This design was run with a modified .lib file in place of the original IHP SG13G2 PDK's. Gate delays, capacitances and power were changed (see the excerpt below), so these are not the results of the original IHP SG13G2. The PDK's .lef, .gds and wire RC files are unchanged.

File: config.mk
export PLATFORM = ihp-sg13g2
export DESIGN_NAME = handover_decision
export DESIGN_NICKNAME = d
export VERILOG_FILES = /design/src/rtl/ho_pkg.sv /design/src/rtl/sq_filter.sv /design/src/rtl/handover_decision.sv
export SDC_FILE = /design/constraint.sdc
export NUM_CORES = 1
export LEC_CHECK = 0
export ABC_CLOCK_PERIOD_IN_PS = 4000
export BUFFER_PORTS_ARGS = -buffer_cell sg13g2_buf_2
export CORE_UTILIZATION = 61
export DETAILED_ROUTE_END_ITERATION = 10
export LIB_FILES = /design/modified/sg13g2_stdcell_typ_1p20V_25C.lib
export MAX_ROUTING_LAYER = Metal4
export PLACE_DENSITY = 0.83
export SLEW_MARGIN = 15
export SYNTH_ARGS = -nofsm -noshare
export SYNTH_HDL_FRONTEND = slang
export SYNTH_SLANG_ARGS = --single-unit
File: constraint.sdc
create_clock -name clk -period 4 [get_ports clk]
set_input_delay 0.2 -clock clk [delete_from_list [all_inputs] [get_ports clk]]
set_output_delay 0.2 -clock clk [all_outputs]
set_load 0.005 [all_outputs]
File: src/rtl/ho_pkg.sv
// rtl/ho_pkg.sv - shared state encoding and target codes for the handover decision block
package ho_pkg;

  typedef enum logic [1:0] {
    ST_IDLE    = 2'd0,
    ST_SELECT  = 2'd1,
    ST_CONFIRM = 2'd2,
    ST_GRANT   = 2'd3
  } ho_state_t;

  localparam logic [1:0] TGT_BS1  = 2'd0;
  localparam logic [1:0] TGT_BS2  = 2'd1;
  localparam logic [1:0] TGT_BS3  = 2'd2;
  localparam logic [1:0] TGT_NONE = 2'd3;

  localparam int SQ_THRESH = 50;

endpackage

File: src/rtl/sq_filter.sv
// rtl/sq_filter.sv - one-channel signal-quality filter: first-sample load, then pairwise averaging
//   clk, reset : rising-edge clock, synchronous active-high reset
//   i_valid    : strobe qualifying i_raw
//   i_raw      : raw quality sample
//   o_sq       : filtered quality, updated the cycle after i_valid
module sq_filter #(
  parameter int SQ_W = 8
) (
  input  logic            clk,
  input  logic            reset,
  input  logic            i_valid,
  input  logic [SQ_W-1:0] i_raw,
  output logic [SQ_W-1:0] o_sq
);

  logic            r_loaded;
  logic [SQ_W-1:0] r_sq;
  logic [SQ_W:0]   w_sum;

  // One extra bit so the sum of two full-scale samples cannot wrap before halving.
  assign w_sum = {1'b0, r_sq} + {1'b0, i_raw};

  always_ff @(posedge clk) begin
    if (reset) begin
      r_loaded <= 1'b0;
      r_sq     <= '0;
    end else if (i_valid) begin
      r_loaded <= 1'b1;
      r_sq     <= r_loaded ? w_sum[SQ_W:1] : i_raw;
    end
  end

  assign o_sq = r_sq;

endmodule

File: src/rtl/handover_decision.sv
// rtl/handover_decision.sv - filters BS quality reports and decides handover targets for requesting BSs
//   clk, reset           : rising-edge clock, synchronous active-high reset
//   meas_valid           : strobe qualifying meas_sq1..3
//   meas_sq1..3          : raw quality of BS1..BS3
//   BS_DM_request[2:0]   : level-held better-BS request, bit n-1 from BSn
//   DM_BS1_sq..DM_BS3_sq : filtered quality per BS
//   DM_BS_target         : decided target code (3 = none)
//   DM_target_valid      : DM_BS_target holds a decision for the granted requester
//   DM_grant             : one-hot requester currently being answered
//   ho_count             : completed handovers, wrapping
module handover_decision
  import ho_pkg::*;
#(
  parameter int SQ_W = 8,
  parameter int HYST = 8,
  parameter int TTT  = 3
) (
  input  logic            clk,
  input  logic            reset,
  input  logic            meas_valid,
  input  logic [SQ_W-1:0] meas_sq1,
  input  logic [SQ_W-1:0] meas_sq2,
  input  logic [SQ_W-1:0] meas_sq3,
  input  logic [2:0]      BS_DM_request,
  output logic [SQ_W-1:0] DM_BS1_sq,
  output logic [SQ_W-1:0] DM_BS2_sq,
  output logic [SQ_W-1:0] DM_BS3_sq,
  output logic [1:0]      DM_BS_target,
  output logic            DM_target_valid,
  output logic [2:0]      DM_grant,
  output logic [7:0]      ho_count
);

  localparam int               CNT_W  = (TTT > 1) ? $clog2(TTT + 1) : 1;
  localparam logic [CNT_W-1:0] TTT_C  = CNT_W'(TTT);
  localparam logic [SQ_W:0]    HYST_C = (SQ_W + 1)'(HYST);

  ho_state_t        r_state, w_state_nxt;
  logic [1:0]       r_req, w_req_nxt;
  logic [2:0]       r_grant, w_grant_nxt;
  logic [1:0]       r_cand, w_cand_nxt;
  logic [CNT_W-1:0] r_cnt, w_cnt_nxt, w_cnt_inc;
  logic [1:0]       r_target, w_target_nxt;
  logic             r_tvalid, w_tvalid_nxt;
  logic [7:0]       r_ho_count, w_ho_count_nxt;
  logic             r_mv_d;

  logic [SQ_W-1:0]  w_sq1, w_sq2, w_sq3;
  logic [SQ_W-1:0]  w_best_sq, w_req_sq;
  logic [1:0]       w_best;
  logic             w_margin_ok, w_handover, w_req_held;
  logic             w_enter_grant;
  logic [1:0]       w_result;

  sq_filter #(.SQ_W(SQ_W)) u_filt1 (
    .clk(clk), .reset(reset), .i_valid(meas_valid), .i_raw(meas_sq1), .o_sq(w_sq1)
  );
  sq_filter #(.SQ_W(SQ_W)) u_filt2 (
    .clk(clk), .reset(reset), .i_valid(meas_valid), .i_raw(meas_sq2), .o_sq(w_sq2)
  );
  sq_filter #(.SQ_W(SQ_W)) u_filt3 (
    .clk(clk), .reset(reset), .i_valid(meas_valid), .i_raw(meas_sq3), .o_sq(w_sq3)
  );

  // Strict '>' keeps ties on the lower-index BS.
  always_comb begin
    w_best    = TGT_BS1;
    w_best_sq = w_sq1;
    if (w_sq2 > w_best_sq) begin
      w_best    = TGT_BS2;
      w_best_sq = w_sq2;
    end
    if (w_sq3 > w_best_sq) begin
      w_best    = TGT_BS3;
      w_best_sq = w_sq3;
    end
  end

  always_comb begin
    case (r_req)
      TGT_BS1: w_req_sq = w_sq1;
      TGT_BS2: w_req_sq = w_sq2;
      default: w_req_sq = w_sq3;
    endcase
  end

  assign w_margin_ok = {1'b0, w_best_sq} > ({1'b0, w_req_sq} + HYST_C);
  assign w_handover  = (w_best != r_req) && w_margin_ok;
  assign w_req_held  = |(BS_DM_request & r_grant);
  assign w_cnt_inc   = r_cnt + CNT_W'(1);

  always_comb begin
    w_state_nxt    = r_state;
    w_req_nxt      = r_req;
    w_grant_nxt    = r_grant;
    w_cand_nxt     = r_cand;
    w_cnt_nxt      = r_cnt;
    w_target_nxt   = r_target;
    w_tvalid_nxt   = r_tvalid;
    w_ho_count_nxt = r_ho_count;
    w_enter_grant  = 1'b0;
    w_result       = r_req;

    case (r_state)
      ST_IDLE: begin
        if (BS_DM_request[0]) begin
          w_req_nxt   = TGT_BS1;
          w_grant_nxt = 3'b001;
          w_state_nxt = ST_SELECT;
        end else if (BS_DM_request[1]) begin
          w_req_nxt   = TGT_BS2;
          w_grant_nxt = 3'b010;
          w_state_nxt = ST_SELECT;
        end else if (BS_DM_request[2]) begin
          w_req_nxt   = TGT_BS3;
          w_grant_nxt = 3'b100;
          w_state_nxt = ST_SELECT;
        end
      end

      // Filter outputs here already include any sample strobed on the IDLE cycle.
      ST_SELECT: begin
        if (!w_req_held) begin
          w_grant_nxt = 3'b000;
          w_state_nxt = ST_IDLE;
        end else if (w_handover) begin
          w_cand_nxt  = w_best;
          w_cnt_nxt   = '0;
          w_state_nxt = ST_CONFIRM;
        end else begin
          w_enter_grant = 1'b1;
        end
      end

      // r_mv_d marks the first cycle the filters show a freshly strobed sample.
      ST_CONFIRM: begin
        if (!w_req_held) begin
          w_grant_nxt = 3'b000;
          w_state_nxt = ST_IDLE;
        end else if (r_mv_d) begin
          if (w_handover && (w_best == r_cand)) begin
            if (w_cnt_inc == TTT_C) begin
              w_enter_grant = 1'b1;
              w_result      = r_cand;
            end else begin
              w_cnt_nxt = w_cnt_inc;
            end
          end else begin
            w_enter_grant = 1'b1;
          end
        end
      end

      ST_GRANT: begin
        if (!w_req_held) begin
          w_state_nxt  = ST_IDLE;
          w_target_nxt = TGT_NONE;
          w_tvalid_nxt = 1'b0;
          w_grant_nxt  = 3'b000;
        end
      end

      default: w_state_nxt = ST_IDLE;
    endcase

    if (w_enter_grant) begin
      w_state_nxt  = ST_GRANT;
      w_target_nxt = w_result;
      w_tvalid_nxt = 1'b1;
      if (w_result != r_req) begin
        w_ho_count_nxt = r_ho_count + 8'd1;
      end
    end
  end

  always_ff @(posedge clk) begin
    if (reset) begin
      r_state    <= ST_IDLE;
      r_req      <= TGT_BS1;
      r_grant    <= 3'b000;
      r_cand     <= TGT_BS1;
      r_cnt      <= '0;
      r_target   <= TGT_NONE;
      r_tvalid   <= 1'b0;
      r_ho_count <= 8'd0;
      r_mv_d     <= 1'b0;
    end else begin
      r_state    <= w_state_nxt;
      r_req      <= w_req_nxt;
      r_grant    <= w_grant_nxt;
      r_cand     <= w_cand_nxt;
      r_cnt      <= w_cnt_nxt;
      r_target   <= w_target_nxt;
      r_tvalid   <= w_tvalid_nxt;
      r_ho_count <= w_ho_count_nxt;
      r_mv_d     <= meas_valid;
    end
  end

  assign DM_BS1_sq       = w_sq1;
  assign DM_BS2_sq       = w_sq2;
  assign DM_BS3_sq       = w_sq3;
  assign DM_BS_target    = r_target;
  assign DM_target_valid = r_tvalid;
  assign DM_grant        = r_grant;
  assign ho_count        = r_ho_count;

endmodule
File: ihp-sg13g2_excerpts/config.mk
# From ihp-sg13g2/config.mk (excerpt)
# The design's config.mk overrides what is set with ?=.
export DONT_USE_CELLS += \
sg13g2_lgcp_1 \
sg13g2_sighold \
sg13g2_slgcp_1 \
sg13g2_dfrbp_2
export IO_PLACER_V ?= Metal2
export IO_PLACER_H ?= Metal3
export MIN_ROUTING_LAYER    ?= Metal2
export MAX_ROUTING_LAYER    ?= Metal5
File: ihp-sg13g2_excerpts/tech.lef
# From ihp-sg13g2/lef/sg13g2_tech.lef (excerpt)
LAYER Metal2
  TYPE ROUTING ;
  DIRECTION VERTICAL ;
  PITCH 0.48 ;
  WIDTH 0.20 ;
END Metal2
LAYER Metal3
  TYPE ROUTING ;
  DIRECTION HORIZONTAL ;
  PITCH 0.42 ;
  WIDTH 0.20 ;
END Metal3
LAYER Metal4
  TYPE ROUTING ;
  DIRECTION VERTICAL ;
  PITCH 0.48 ;
  WIDTH 0.20 ;
END Metal4
LAYER Metal5
  TYPE ROUTING ;
  DIRECTION HORIZONTAL ;
  PITCH 0.42 ;
  WIDTH 0.20 ;
END Metal5
# From ihp-sg13g2/lef/sg13g2_stdcell.lef (excerpt)
SITE CoreSite
  CLASS CORE ;
  SIZE 0.48 BY 3.78 ;
END CoreSite
File: ihp-sg13g2_excerpts/setRC.tcl
# From ihp-sg13g2/setRC.tcl (excerpt)
# kohm/um and pF/um, for estimates until the routed wires are extracted.
set_layer_rc -layer Metal2 -resistance 2.53519E-03 -capacitance 1.69121E-04
set_layer_rc -layer Metal3 -resistance 1.54329E-03 -capacitance 1.82832E-04
set_layer_rc -layer Metal4 -resistance 6.31424E-04 -capacitance 1.66454E-04
set_layer_rc -layer Metal5 -resistance 6.84051E-04 -capacitance 8.57431E-05
set_wire_rc -signal -resistance 2.07259E-03 -capacitance 1.73072E-04
set_wire_rc -clock -resistance 2.48603E-03 -capacitance 1.44812E-04
File: ihp-sg13g2_excerpts/modified/cells.lib
/* Modified .lib (not the original IHP SG13G2 values) */
/* Excerpt of the modified library that the flow read. It holds, for a selection of cell families,
   the type with the most instances after synthesis of run 1. Some cells of the worst setup path
   after synthesis of run 1 are included. Some of that path's arcs have their delay table, with only
   the index points near the path's slews and loads. Where several tables fit an arc's edges, the
   slowest sets its delay; tables that set no delay on this path are left out. The other tables are
   samples, cut to their first index points. Other cells, attributes and tables are omitted. */
/* /design/modified/sg13g2_stdcell_typ_1p20V_25C.lib (modified) */
library (sg13g2_stdcell_typ_1p20V_25C) {
  delay_model : table_lookup;
  capacitive_load_unit (1,pf);
  leakage_power_unit : "1pW";
  time_unit : "1ns";
  voltage_unit : "1V";
  input_threshold_pct_fall : 50;
  input_threshold_pct_rise : 50;
  nom_voltage : 1.2;
  output_threshold_pct_fall : 50;
  output_threshold_pct_rise : 50;
  slew_lower_threshold_pct_fall : 20;
  slew_lower_threshold_pct_rise : 20;
  slew_upper_threshold_pct_fall : 80;
  slew_upper_threshold_pct_rise : 80;
  power_lut_template (POWER_7x7ds1) {
    variable_1 : input_transition_time;
    variable_2 : total_output_net_capacitance;
  }
  lu_table_template (TIMING_DELAY_7x7ds1) {
    variable_1 : input_net_transition;
    variable_2 : total_output_net_capacitance;
  }
  power_lut_template (passive_POWER_7x1ds1) {
    variable_1 : input_transition_time;
  }
  cell (sg13g2_a21oi_1) {
    area : 9.072;
    cell_leakage_power : 44.646;
    pin (Y) {
      direction : "output";
      function : "!((A1*A2)+B1)";
      timing () {
        related_pin : "A2";
        timing_sense : negative_unate;
        timing_type : combinational;
        cell_rise (TIMING_DELAY_7x7ds1) {
          index_1 ("0.0966, 0.174");
          index_2 ("0.001, 0.0234");
          values ( \
            "0.0789683, 0.208655", \
            "0.0951292, 0.235102" \
          );
        }
      }
    }
    pin (A1) {
      direction : "input";
      capacitance : 0.00232072;
      rise_capacitance : 0.00229916;
      fall_capacitance : 0.00234228;
    }
    pin (A2) {
      direction : "input";
      capacitance : 0.00234811;
      rise_capacitance : 0.00238378;
      fall_capacitance : 0.00231243;
    }
    pin (B1) {
      direction : "input";
      capacitance : 0.00221628;
      rise_capacitance : 0.00227058;
      fall_capacitance : 0.002162;
    }
  }
  cell (sg13g2_and2_1) {
    area : 9.072;
    cell_leakage_power : 105.96;
    pin (X) {
      direction : "output";
      function : "(A*B)";
    }
    pin (A) {
      direction : "input";
      capacitance : 0.00221203;
      rise_capacitance : 0.0022136;
      fall_capacitance : 0.00221044;
    }
    pin (B) {
      direction : "input";
      capacitance : 0.00220642;
      rise_capacitance : 0.00225286;
      fall_capacitance : 0.00215998;
    }
  }
  cell (sg13g2_and4_1) {
    area : 14.5152;
    pin (X) {
      direction : "output";
      function : "(A*B*C*D)";
      timing () {
        related_pin : "B";
        timing_sense : positive_unate;
        timing_type : combinational;
        cell_rise (TIMING_DELAY_7x7ds1) {
          index_1 ("0.0186, 0.0966, 0.174");
          index_2 ("0.001, 0.0234");
          values ( \
            "0.181168, 0.299332", \
            "0.223005, 0.341574", \
            "0.256395, 0.377038" \
          );
        }
      }
    }
    pin (A) {
      direction : "input";
      capacitance : 0.0020617;
      rise_capacitance : 0.00205007;
      fall_capacitance : 0.00207333;
    }
    pin (B) {
      direction : "input";
      capacitance : 0.00217134;
      rise_capacitance : 0.00220133;
      fall_capacitance : 0.00214134;
    }
    pin (C) {
      direction : "input";
      capacitance : 0.00216734;
      rise_capacitance : 0.00220542;
      fall_capacitance : 0.00212925;
    }
    pin (D) {
      direction : "input";
      capacitance : 0.00217426;
      rise_capacitance : 0.00222056;
      fall_capacitance : 0.00212795;
    }
  }
  cell (sg13g2_buf_1) {
    area : 7.2576;
    cell_leakage_power : 72.8092;
    pin (X) {
      direction : "output";
      function : "A";
    }
    pin (A) {
      direction : "input";
      capacitance : 0.00167491;
      rise_capacitance : 0.00169662;
      fall_capacitance : 0.0016532;
    }
  }
  cell (sg13g2_buf_8) {
    area : 23.5872;
    pin (X) {
      direction : "output";
      function : "A";
      timing () {
        related_pin : "A";
        timing_sense : positive_unate;
        timing_type : combinational;
        cell_rise (TIMING_DELAY_7x7ds1) {
          index_1 ("0.0186, 0.0966");
          index_2 ("0.001, 0.1872, 0.312");
          values ( \
            "0.0659271, 0.151879, 0.203642", \
            "0.110541, 0.19788, 0.249467" \
          );
        }
      }
    }
    pin (A) {
      direction : "input";
      capacitance : 0.00633868;
      rise_capacitance : 0.00644455;
      fall_capacitance : 0.00623281;
    }
  }
  cell (sg13g2_dfrbpq_1) {
    area : 48.9888;
    cell_leakage_power : 224.627;
    pin (Q) {
      direction : "output";
      function : "IQ";
      timing () {
        related_pin : "CLK";
        timing_sense : non_unate;
        timing_type : rising_edge;
        cell_rise (TIMING_DELAY_7x7ds1) {
          index_1 ("0.0186, 0.0966");
          index_2 ("0.001, 0.0234");
          values ( \
            "0.184448, 0.261436", \
            "0.228782, 0.306448" \
          );
        }
      }
    }
    pin (CLK) {
      direction : "input";
      capacitance : 0.00279738;
      rise_capacitance : 0.00299904;
      fall_capacitance : 0.0025621;
      internal_power () {
        rise_power (passive_POWER_7x1ds1) {
          index_1 ("0.0186, 0.0966, 0.174");
          values ( \
            "0.0152446, 0.0147115, 0.0147479" \
          );
        }
      }
    }
    pin (D) {
      direction : "input";
      capacitance : 0.00143382;
      rise_capacitance : 0.00142363;
      fall_capacitance : 0.00144402;
    }
    pin (RESET_B) {
      direction : "input";
      capacitance : 0.00513753;
      rise_capacitance : 0.00514756;
      fall_capacitance : 0.00512916;
    }
    ff (IQ,IQN) {
      clear : "RESET_B'";
      clocked_on : "CLK";
      next_state : "D";
    }
  }
  cell (sg13g2_inv_1) {
    area : 5.4432;
    cell_leakage_power : 49.7725;
    pin (Y) {
      direction : "output";
      function : "!(A)";
      timing () {
        related_pin : "A";
        timing_sense : negative_unate;
        timing_type : combinational;
        cell_rise (TIMING_DELAY_7x7ds1) {
          index_1 ("0.0186, 0.0966");
          index_2 ("0.001, 0.0234, 0.039");
          values ( \
            "0.0220042, 0.0908397, 0.137107", \
            "0.0426217, 0.136296, 0.184406" \
          );
        }
      }
    }
    pin (A) {
      direction : "input";
      capacitance : 0.00209324;
      rise_capacitance : 0.00213102;
      fall_capacitance : 0.00205547;
    }
  }
  cell (sg13g2_mux2_1) {
    area : 18.144;
    cell_leakage_power : 96.0722;
    pin (X) {
      direction : "output";
      function : "(!S*A0)+(S*A1)";
      timing () {
        related_pin : "A0";
        timing_sense : positive_unate;
        timing_type : combinational;
        cell_rise (TIMING_DELAY_7x7ds1) {
          index_1 ("0.0186, 0.0966");
          index_2 ("0.001, 0.0234");
          values ( \
            "0.111978, 0.212073", \
            "0.162314, 0.262881" \
          );
        }
      }
    }
    pin (A0) {
      direction : "input";
      capacitance : 0.00255811;
      rise_capacitance : 0.00259717;
      fall_capacitance : 0.00251903;
    }
    pin (A1) {
      direction : "input";
      capacitance : 0.00265384;
      rise_capacitance : 0.00269275;
      fall_capacitance : 0.00261493;
    }
    pin (S) {
      direction : "input";
      capacitance : 0.00464629;
      rise_capacitance : 0.00468886;
      fall_capacitance : 0.00460371;
    }
  }
  cell (sg13g2_nand2_1) {
    area : 7.2576;
    cell_leakage_power : 43.8726;
    pin (Y) {
      direction : "output";
      function : "!(A*B)";
    }
    pin (A) {
      direction : "input";
      capacitance : 0.00297251;
      rise_capacitance : 0.00301547;
      fall_capacitance : 0.00292955;
    }
    pin (B) {
      direction : "input";
      capacitance : 0.00306746;
      rise_capacitance : 0.00318891;
      fall_capacitance : 0.00294601;
    }
  }
  cell (sg13g2_nand2b_1) {
    area : 9.072;
    pin (Y) {
      direction : "output";
      function : "!(!A_N*B)";
      timing () {
        related_pin : "A_N";
        timing_sense : positive_unate;
        timing_type : combinational;
        cell_fall (TIMING_DELAY_7x7ds1) {
          index_1 ("0.174, 0.3294");
          index_2 ("0.001, 0.0234");
          values ( \
            "0.183744, 0.338826", \
            "0.228242, 0.385074" \
          );
        }
      }
    }
    pin (A_N) {
      direction : "input";
      capacitance : 0.00230945;
      rise_capacitance : 0.00234026;
      fall_capacitance : 0.00227863;
    }
    pin (B) {
      direction : "input";
      capacitance : 0.00311613;
      rise_capacitance : 0.00323802;
      fall_capacitance : 0.00299425;
    }
  }
  cell (sg13g2_nor2_1) {
    area : 7.2576;
    cell_leakage_power : 36.4863;
    pin (Y) {
      direction : "output";
      function : "!(A+B)";
      timing () {
        related_pin : "A";
        timing_sense : negative_unate;
        timing_type : combinational;
        cell_rise (TIMING_DELAY_7x7ds1) {
          index_1 ("0.0186, 0.0966");
          index_2 ("0.001, 0.0234");
          values ( \
            "0.0469816, 0.193667", \
            "0.0734839, 0.228525" \
          );
        }
      }
      internal_power () {
        related_pin : "B";
        rise_power (POWER_7x7ds1) {
          index_1 ("0.0186, 0.0966");
          index_2 ("0.001, 0.0234, 0.039");
          values ( \
            "0.00315613, 0.00374646, 0.00375", \
            "0.00303827, 0.00338857, 0.00343876" \
          );
        }
      }
    }
    pin (A) {
      direction : "input";
      capacitance : 0.00258458;
      rise_capacitance : 0.00256035;
      fall_capacitance : 0.0026088;
    }
    pin (B) {
      direction : "input";
      capacitance : 0.0024812;
      rise_capacitance : 0.00254385;
      fall_capacitance : 0.00241854;
    }
  }
  cell (sg13g2_o21ai_1) {
    area : 9.072;
    cell_leakage_power : 58.2544;
    pin (Y) {
      direction : "output";
      function : "!((A1+A2)*B1)";
      timing () {
        related_pin : "A1";
        timing_sense : negative_unate;
        timing_type : combinational;
        cell_rise (TIMING_DELAY_7x7ds1) {
          index_1 ("0.0186, 0.0966, 0.174");
          index_2 ("0.001, 0.0234");
          values ( \
            "0.0668415, 0.223627", \
            "0.0953483, 0.256032", \
            "0.113884, 0.283765" \
          );
        }
      }
      internal_power () {
        related_pin : "B1";
        rise_power (POWER_7x7ds1) {
          index_1 ("0.0186, 0.0966, 0.174");
          index_2 ("0.001, 0.0234");
          values ( \
            "0.00255469, 0.00332939", \
            "0.00232333, 0.00297335", \
            "0.00254701, 0.00275514" \
          );
        }
      }
    }
    pin (A1) {
      direction : "input";
      capacitance : 0.00316926;
      rise_capacitance : 0.00325633;
      fall_capacitance : 0.00308218;
    }
    pin (A2) {
      direction : "input";
      capacitance : 0.00314016;
      rise_capacitance : 0.00331589;
      fall_capacitance : 0.00296444;
    }
    pin (B1) {
      direction : "input";
      capacitance : 0.00301705;
      rise_capacitance : 0.00310164;
      fall_capacitance : 0.00293246;
    }
  }
  cell (sg13g2_or3_1) {
    area : 12.7008;
    cell_leakage_power : 67.0577;
    pin (X) {
      direction : "output";
      function : "(A+B+C)";
      timing () {
        related_pin : "A";
        timing_sense : positive_unate;
        timing_type : combinational;
        cell_rise (TIMING_DELAY_7x7ds1) {
          index_1 ("0.0186, 0.0966, 0.174");
          index_2 ("0.001, 0.0234");
          values ( \
            "0.0774677, 0.158636", \
            "0.12653, 0.208172", \
            "0.159887, 0.242839" \
          );
        }
      }
    }
    pin (A) {
      direction : "input";
      capacitance : 0.00228292;
      rise_capacitance : 0.00229223;
      fall_capacitance : 0.00227362;
    }
    pin (B) {
      direction : "input";
      capacitance : 0.00222431;
      rise_capacitance : 0.00225665;
      fall_capacitance : 0.00219197;
    }
    pin (C) {
      direction : "input";
      capacitance : 0.00211471;
      rise_capacitance : 0.00219946;
      fall_capacitance : 0.00202997;
    }
  }
  cell (sg13g2_tiehi) {
    area : 7.2576;
    cell_leakage_power : 36.5816;
    pin (L_HI) {
      direction : "output";
      function : "1";
    }
  }
  cell (sg13g2_xnor2_1) {
    area : 14.5152;
    cell_leakage_power : 95.4358;
    pin (Y) {
      direction : "output";
      function : "!(A^B)";
      timing () {
        related_pin : "A";
        timing_sense : positive_unate;
        timing_type : combinational;
        when : "B";
        cell_rise (TIMING_DELAY_7x7ds1) {
          index_1 ("0.0186, 0.0966");
          index_2 ("0.001, 0.0234");
          values ( \
            "0.132723, 0.256443", \
            "0.189116, 0.314629" \
          );
        }
      }
    }
    pin (A) {
      direction : "input";
      capacitance : 0.00444121;
      rise_capacitance : 0.00446743;
      fall_capacitance : 0.00441499;
    }
    pin (B) {
      direction : "input";
      capacitance : 0.00401976;
      rise_capacitance : 0.00403659;
      fall_capacitance : 0.00400294;
    }
  }
}
(results with the modified .lib)
======== Use of the excerpt's cells after synthesis of run 1 ========
instances and area
  library cell      number  total area (sq um)
  o21ai_1           106     961.6
  nor2_1            87      631.4
  nand2_1           59      428.2
  a21oi_1           58      526.2
  buf_1             56      406.4
  dfrbpq_1          48      2351.5
  inv_1             40      217.7
  xnor2_1           31      450.0
  mux2_1            16      290.3
  and2_1            15      136.1
  nand2b_1          14      127.0
  buf_8             10      235.9
  and4_1            5       72.6
  or3_1             4       50.8
  tiehi             1       7.3
  other types (18)  193     2219.9
  all cells         743     9112.8

======== Slew, load and delay along the worst setup path after synthesis of run 1 ========
Ideal clock, no wire load.
start of the path
  kind .................................... reg-to-reg
  launch clock arrival .................... 0.0000 ns
arc by arc
  library cell  arc       transitions   slew at the input (ns)  load (pF)  cell delay (ns)  arrival at the output (ns)
  dfrbpq_1      CLK -> Q  rise -> rise  0.0000                  0.0114     0.2097           0.2097
  buf_8         A -> X    rise -> rise  0.0676                  0.0281     0.1066           0.3162
  xnor2_1       A -> Y    rise -> rise  0.0349                  0.0032     0.1568           0.4730
  nand4_1       D -> Y    rise -> fall  0.1078                  0.0095     0.2883           0.7614
  nand2b_1      A_N -> Y  fall -> fall  0.2393                  0.0062     0.2387           1.0001
  a21o_1        B1 -> X   fall -> fall  0.0911                  0.0062     0.1286           1.1287
  buf_8         A -> X    fall -> fall  0.0358                  0.0268     0.0948           1.2236
  nand3_1       C -> Y    fall -> rise  0.0308                  0.0078     0.0901           1.3136
  nand3_1       C -> Y    rise -> fall  0.0875                  0.0073     0.1906           1.5042
  and4_1        C -> X    fall -> fall  0.1552                  0.0023     0.1924           1.6966
  a221oi_1      A1 -> Y   fall -> rise  0.0355                  0.0029     0.1231           1.8197
  buf_4         A -> X    rise -> rise  0.1019                  0.0170     0.1509           1.9706
  and4_1        B -> X    rise -> rise  0.0444                  0.0044     0.2127           2.1833
  a21o_1        B1 -> X   rise -> rise  0.0632                  0.0064     0.0843           2.2676
  buf_8         A -> X    rise -> rise  0.0422                  0.0122     0.0846           2.3522
  and4_1        C -> X    rise -> rise  0.0246                  0.0064     0.2245           2.5766
  buf_8         A -> X    rise -> rise  0.0746                  0.0136     0.1039           2.6805
  nand4_1       C -> Y    rise -> fall  0.0272                  0.0023     0.1480           2.8285
  a21oi_1       A2 -> Y   fall -> rise  0.1199                  0.0014     0.0863           2.9148
at the end point
  data arrival time ....................... 2.9148 ns
  required time ........................... 3.8524 ns
  slack ................................... 0.9376 ns

(results with the modified .lib)
==> summary.md, run 1 <==
| Metric | Value |
|---|---|
| CP Max Fanout | 8 |
| Fin Hold WS | about 0.12 ns |
| WL/cell | 24.8 um |
| Syn avg cell area | 12.3 um2 |
| VDD IR max | roughly 4700 uV |
| Setup crit end kind | flip-flop |
| First-pass GRT wire length | about 34 mm |
| Die area | approximately 25000 um2 |
| Critical path type | flip-flop to flip-flop |
| CTS tree | built |
| Wl on Metal2 | just under 10 mm |
| Die Ht | about 160 um |
| Tmin final | approximately 3.8 ns |
| Vias per Instance | 6.68 |
| Post-synth top area share | about a quarter |
| Worst-skew pair later-pin latency | roughly 0.28 ns |
| Post-Syn Area | slightly above 9000 um2 |
| Status | finished, final reports clean |
| GRT Total Usage | between 15 and 20% |
| Final setup fails | 0 |
| Max-fanout violation count | 0 |
| Dpl ws | around 0.34 ns |
| Synth area leader | dfrbpq_1 |
| Port Buf Inserts | 67 |
| Cells after synthesis | 743 |
| Final WS setup | 0.237 ns |
| Worst Path Required | approximately 4.1 ns |
| Dpl hpwl | around 17 mm |
| Max-Cap Viols | 0 |
| Tcrit/Tclk final | 94.1% |
| Yosys warnings | 1 |
| Die Width | around 160 um |
| Antenna diodes | 0 |
| FF-to-FF setup slack | approximately 0.24 ns |
| Post-synth top cells | o21ai_1 (106), nor2_1 (87), nand2_1 (59) |
| Worst Clk Skew | 0.0139 ns |
| Top cells by area, synth | dfrbpq_1 (26%), o21ai_1 (11%), nor2_1 (6.9%) |
| HP Class | input pin to flip-flop |
| Initial antenna violation count | 0 |
| Row count | 31 |
| Crit path DAT | between 3 and 4 ns |
| Nets | between 800 and 900 |
| # IOs | 68 |
| Hold bufs inserted after CTS | 0 |
| Pin count of the biggest net entering global routing | 9 |
| CORE AREA | 14300 um2 |
| Count of cell types in the netlist | 33 |
| Layout area overhead | 8.30% |
| Max Buffers Root-to-Sink | 2 |
| Via count | approximately 5.7k |
| DRC | 0 |
| Fraction of layout instances using a drive strength above 1 | under 10% |
| Finished Cell Area | between 9000 and 10000 um2 |
| Dominant synthesized flop cell | dfrbpq_1 |
| P_leak | roughly 180 nW |
| Finished Core Util | between 60% and 70% |
| Initial Util | around 64% |
| Gr ovfl total | 0 |
| Fin. max-slew vios | 0 |
| RSZ-0062 raised after global routing | false |
| CTS Root Cell | buf_4 |
| Placed Area | between 9000 and 10000 um2 |
| Register area share after synthesis | 25.8% |
| DR WL Metal3 | between 9 and 10 mm |
| CTS sink cnt | between 40 and 50 |
| CTS buffer count | 9 |
| Vias in the first global route | around 5.4k |
| Top-count cell post-synth | o21ai_1 |
| Fmax | between 200 and 300 MHz |
| Setup crit start kind | flip-flop |
| #FFs+latches synth | between 40 and 50 |
| H-tree level count | 3 |
| WL final | 21.0 mm |
| Placed cells | between 800 and 900 |
| Pwr/cell area | ~170 nW/um2 |
| Slew margin rel. | 78.3% |
| TritonRoute pass-1 iters | 4 |
| Clk pin slew, worst setup/hold paths | 0.06 ns |
| Final ANT Viol Nets | 0 |
| Metal4 Routed Length | between 1.5 and 2 mm |
| Finished Layout Cells | approximately 850 |
| Slew at the pin closest to its max-slew limit | 0.544 ns |
| Final Hold Fails | 0 |
| Tapcell count | 0 |
| Setup TNS | 0 ns |
| DRT iter0 DRCs | roughly 430 |
| Final RePlAce weighted congestion | 0.648 |
| Power, Total | 1.72 mW |
-- cell families after synthesis --
logic type / share of synthesized area (%)
other cells: 0.0796
compound gates: 26.6
buf+inv: 10.5
xor+xnor: 7.96
mux: 3.19
flops: 25.8
simple gates: 25.9
-- worst max-delay path: stages, from the launching register on --
cell and delay (ns):
dfrbpq_1 0.33, xnor2_1 0.25, nand4_1 0.33, nand2b_1 0.21
a21o_1 0.21, buf_1 0.21, buf_1 0.18, nand4_1 0.25
nand3b_1 0.17, mux2_1 0.32, and4_1 0.16, a221oi_1 0.16
a21o_1 0.19, and4_1 0.33, nand4_1 0.22, a21oi_1 0.10
-- registers in the layout, indices dropped and copies added (netlist names) --
name and cells:
ho_count 8, u_filt1.o_sq 8, u_filt2.o_sq 8, u_filt3.o_sq 8, DM_grant 3, DM_BS_target 2, r_cand 2, r_cnt 2
r_req 2, r_state 2, DM_target_valid 1, r_mv_d 1, u_filt1.r_loaded 1
-- repair_timing --
action                     in CTS  in global routing
resized for setup               0                  0
setup endpoints to repair       0                  6
setup buffers                   0                  1
-- final timing paths --
path / start / end / cells past startpoint
setup reg to reg: u_filt2.o_sq[3] / ho_count[6] / 15
hold / removal: meas_sq3[7] / u_filt3.o_sq[7] / 3
setup / recovery: u_filt2.o_sq[3] / ho_count[6] / 15
hold reg to reg: ho_count[7] / ho_count[7] / 2
-- final cells by class --
| class | instances | area, um2 |
|---|---|---|
| inverter | 40 | 218 |
| multi-input combinational | 578 | 5800 |
| tie | 48 | 348 |
| timing repair buffer | 124 | 1020 |
| clock buffer | 9 | 131 |
| fill | 761 | 4420 |
| sequential | 48 | 2350 |
-- power breakdown --
part | internal (mW) | total, mW | switching [mW]
Sequential | 0.931 | 0.953 | 0.0224
Clock | 0.111 | 0.226 | 0.115
Combinational | 0.267 | 0.544 | 0.278
-- layer usage --
| metal | share of wire [%] | global-route usage, % |
|---|---|---|
| Metal5 | 0 | - |
| Metal4 | 8.0 | 0.808 |
| Metal3 | 45 | 18.0 |
| Metal2 | 47 | 28.1 |
-- layout by cell type, fill, tap and decap left out, types with 6 or more instances in the layout --
| cell | count |
|---|---|
| xnor2_1 | 31 |
| nand2_1 | 59 |
| nor2_1 | 87 |
| dfrbpq_1 | 48 |
| and2_1 | 15 |
| o21ai_1 | 106 |
| mux2_1 | 16 |
| a21oi_1 | 58 |
| a21o_1 | 22 |
| buf_2 | 68 |
| xor2_1 | 19 |
| inv_1 | 40 |
| tiehi | 48 |
| a22oi_1 | 24 |
| nor4_1 | 6 |
| nor2b_1 | 16 |
| buf_1 | 56 |
| nand3_1 | 18 |
| nand4_1 | 13 |
| a221oi_1 | 26 |
| nand3b_1 | 8 |
| buf_4 | 9 |
| nand2b_1 | 14 |
| nor3_1 | 19 |
Note: power is estimated with default switching activity, not from simulation.
==> run 2: changes to the inputs <==
Settings changed: BUFFER_PORTS_ARGS -buffer_cell sg13g2_buf_2 to unset, CORE_UTILIZATION 61 to 62, DONT_BUFFER_PORTS set to 1, PLACE_DENSITY 0.83 to 0.79.
(results with the modified .lib)
==> run 2 against run 1 <==
  * The run now ends with hold timing unresolved
  * Critical path depth fell by 2
  * Worst hold slack got worse by 0.13 ns
  * Sequential share of layout area grew 1.6 points
  * Die area shrank 1.3%
  * Sequential power about the same
  * Non-clock buffer count down 73
  * Largest power group unchanged
  * Clock skew shrank 0.00077 ns
  * Total power decreased by 2.5%
  * Critical endpoint unchanged
  * Wire length decreased by 4.2%
==> summary.md, run 2 (synthesized netlist as in run 1, its figures left out) <==
| Metric | Value |
|---|---|
| Final WS setup | between 0.3 and 0.4 ns |
| DR WL Metal3 | between 8 and 9 mm |
| Final Hold Fails | 11 |
| Worst-skew pair later-pin latency | between 0.2 and 0.3 ns |
| Clk pin slew, worst setup/hold paths | roughly 0.060 ns |
| H-tree level count | 3 |
| Setup TNS | 0 ns |
| Worst Clk Skew | about 0.013 ns |
| Wl on Metal2 | about 9.6 mm |
| Hold endpoint | ho_count[4] |
| Max Buffers Root-to-Sink | 2 |
| Critical path type | flip-flop to flip-flop |
| Final setup fails | 0 |
| Fin Hold WS | -0.00981 ns |
| WL/cell | between 20 and 30 um |
| CTS sink cnt | between 40 and 50 |
| Most common cell after layout, fill and taps aside | o21ai_1 |
| Vias per Instance | 6.91 |
| CTS Root Cell | buf_4 |
| Nets | just over 800 |
| Commonest cells after routing, fill and taps aside | o21ai_1 (106), nor2_1 (87), nand2_1 (59) |
| CP Max Fanout | 8 |
| Worst r2r src | u_filt2.o_sq[6] |
| CTS tree | built |
| Final ANT Viol Nets | 0 |
| Die area | around 24000 um2 |
| CTS buffer count | 9 |
| FF-to-FF path depth | 13 |
| Post_cts resized | 0 |
| Setup crit start | u_filt2.o_sq[6] |
| First-pass GRT wire length | approximately 32 mm |
| Slew at the pin closest to its max-slew limit | about 0.47 ns |
| DRC | 0 |
| Port Buf Inserts | 0 |
| Reg-to-Reg End | ho_count[6] |
| Vias in the first global route | between 4k and 5k |
| Die Ht | about 160 um |
| Gr ovfl total | 0 |
| Max-fanout violation count | 0 |
| Hold Path Stages | 1 |
| Setup crit start kind | flip-flop |
| Final RePlAce weighted congestion | about 0.66 |
| Row count | 31 |
| DRT iter0 DRCs | 452 |
| TritonRoute pass-1 iters | 5 |
| Initial Util | about 64% |
| Dpl hpwl | around 16 mm |
| Tapcell count | 0 |
| Via count | 5348 |
| HP Class | input pin to flip-flop |
| FF-to-FF setup slack | ~0.3 ns |
| RSZ-0062 raised after global routing | false |
| Pin count of the biggest net entering global routing | 47 |
| Failing checks | hold timing |
| Pwr/cell area | around 180 nW/um2 |
| Tcrit/Tclk final | 92.3% |
| WL final | approximately 20 mm |
| Hold Startpoint | reset |
| Slew margin rel. | roughly four fifths |
| # IOs | 68 |
| P_leak | around 200 nW |
| Crit path DAT | 3.82 ns |
| Fmax | 271 MHz |
| Layout area overhead | 1.55% |
| Status | finished with violations |
| Antenna diodes | 0 |
| Dpl ws | ~0.42 ns |
| Max-Cap Viols | 0 |
| Die Width | ~160 um |
| Power, Total | 1.68 mW |
| Fraction of layout instances using a drive strength above 1 | 1.68% |
| Setup crit end kind | flip-flop |
| VDD IR max | 2000 uV |
| Worst Path Required | 4.13 ns |
| GRT Total Usage | between 10% and 20% |
| Initial antenna violation count | 0 |
| Fin. max-slew vios | 0 |
| CORE AREA | between 10000 and 15000 um2 |
| Metal4 Routed Length | approximately 1.5 mm |
| Tmin final | ~3.7 ns |
| Finished Core Util | 65.3% |
## run 2: changes by cell type in the layout (fill, tap and decap cells not counted)
cell	change
buf_1	-10
buf_2	-67
dlygate4sd3_1	+4
## run 2: how the worst max path moves through the flow
stage | cells after the start | to | slack, ns
after floorplan | 18 | ho_count[6] | 0.94
after global placement | 13 | ho_count[6] | 0.57
after detailed placement | 13 | ho_count[6] | 0.42
after CTS | 14 | ho_count[7] | 0.39
after global routing | 15 | ho_count[7] | 0.02
final | 13 | ho_count[6] | 0.31
## run 2: layout make-up
| cell class | count | area, um2 |
|---|---|---|
| Timing Repair Buffer | 51 | 408 |
| Multi-Input combinational cell | 578 | 5800 |
| Fill cell | 760 | 4920 |
| Sequential cell | 48 | 2350 |
| Tie cell | 48 | 348 |
| Inverter | 40 | 218 |
| Clock buffer | 9 | 131 |
## run 2: repair_timing
action / 4_1_cts / 5_1_grt
hold buffers: 1 / 3
endpoints found under the hold margin: 7 / 5
endpoints found under the setup margin: 0 / 1
setup buffers: 0 / 4
## run 2: routing by layer
metal | vias up | part of all wire (%) | global-route usage, %
Metal2 | 2412 | 48 | 27.6
Metal4 | 0 | 7.4 | 0.205
Metal5 | - | 0 | -
Metal3 | 315 | 45 | 17.4
Metal1 | 2621 | - | -
## run 2: power by group
group	total [mW]	internal (mW)	switching, mW
sequential	0.956	0.931	0.0247
clock	0.224	0.111	0.112
combinational	0.502	0.249	0.253
## run 2: worst max-delay path, cell delays in order (launching register included)
cell	delay (ns)
dfrbpq_1	0.35
xnor2_1	0.26
nand4_1	0.35
nand2b_1	0.27
a21o_1	0.21
nand3_1	0.18
nand3_1	0.25
and4_1	0.23
a221oi_1	0.30
and4_1	0.35
a21o_1	0.13
and4_1	0.36
nand4_1	0.22
a21oi_1	0.09
## run 2: stage by stage
stage	std cells	instance area [um2]	hold slack [ns]
after floorplan	790	9450	0.313
after global placement	757	9030	0.279
after detailed placement	757	9030	0.282
after CTS	767	9180	0.000366
after global routing	774	9260	0.00333
final	774	9260	-0.00981
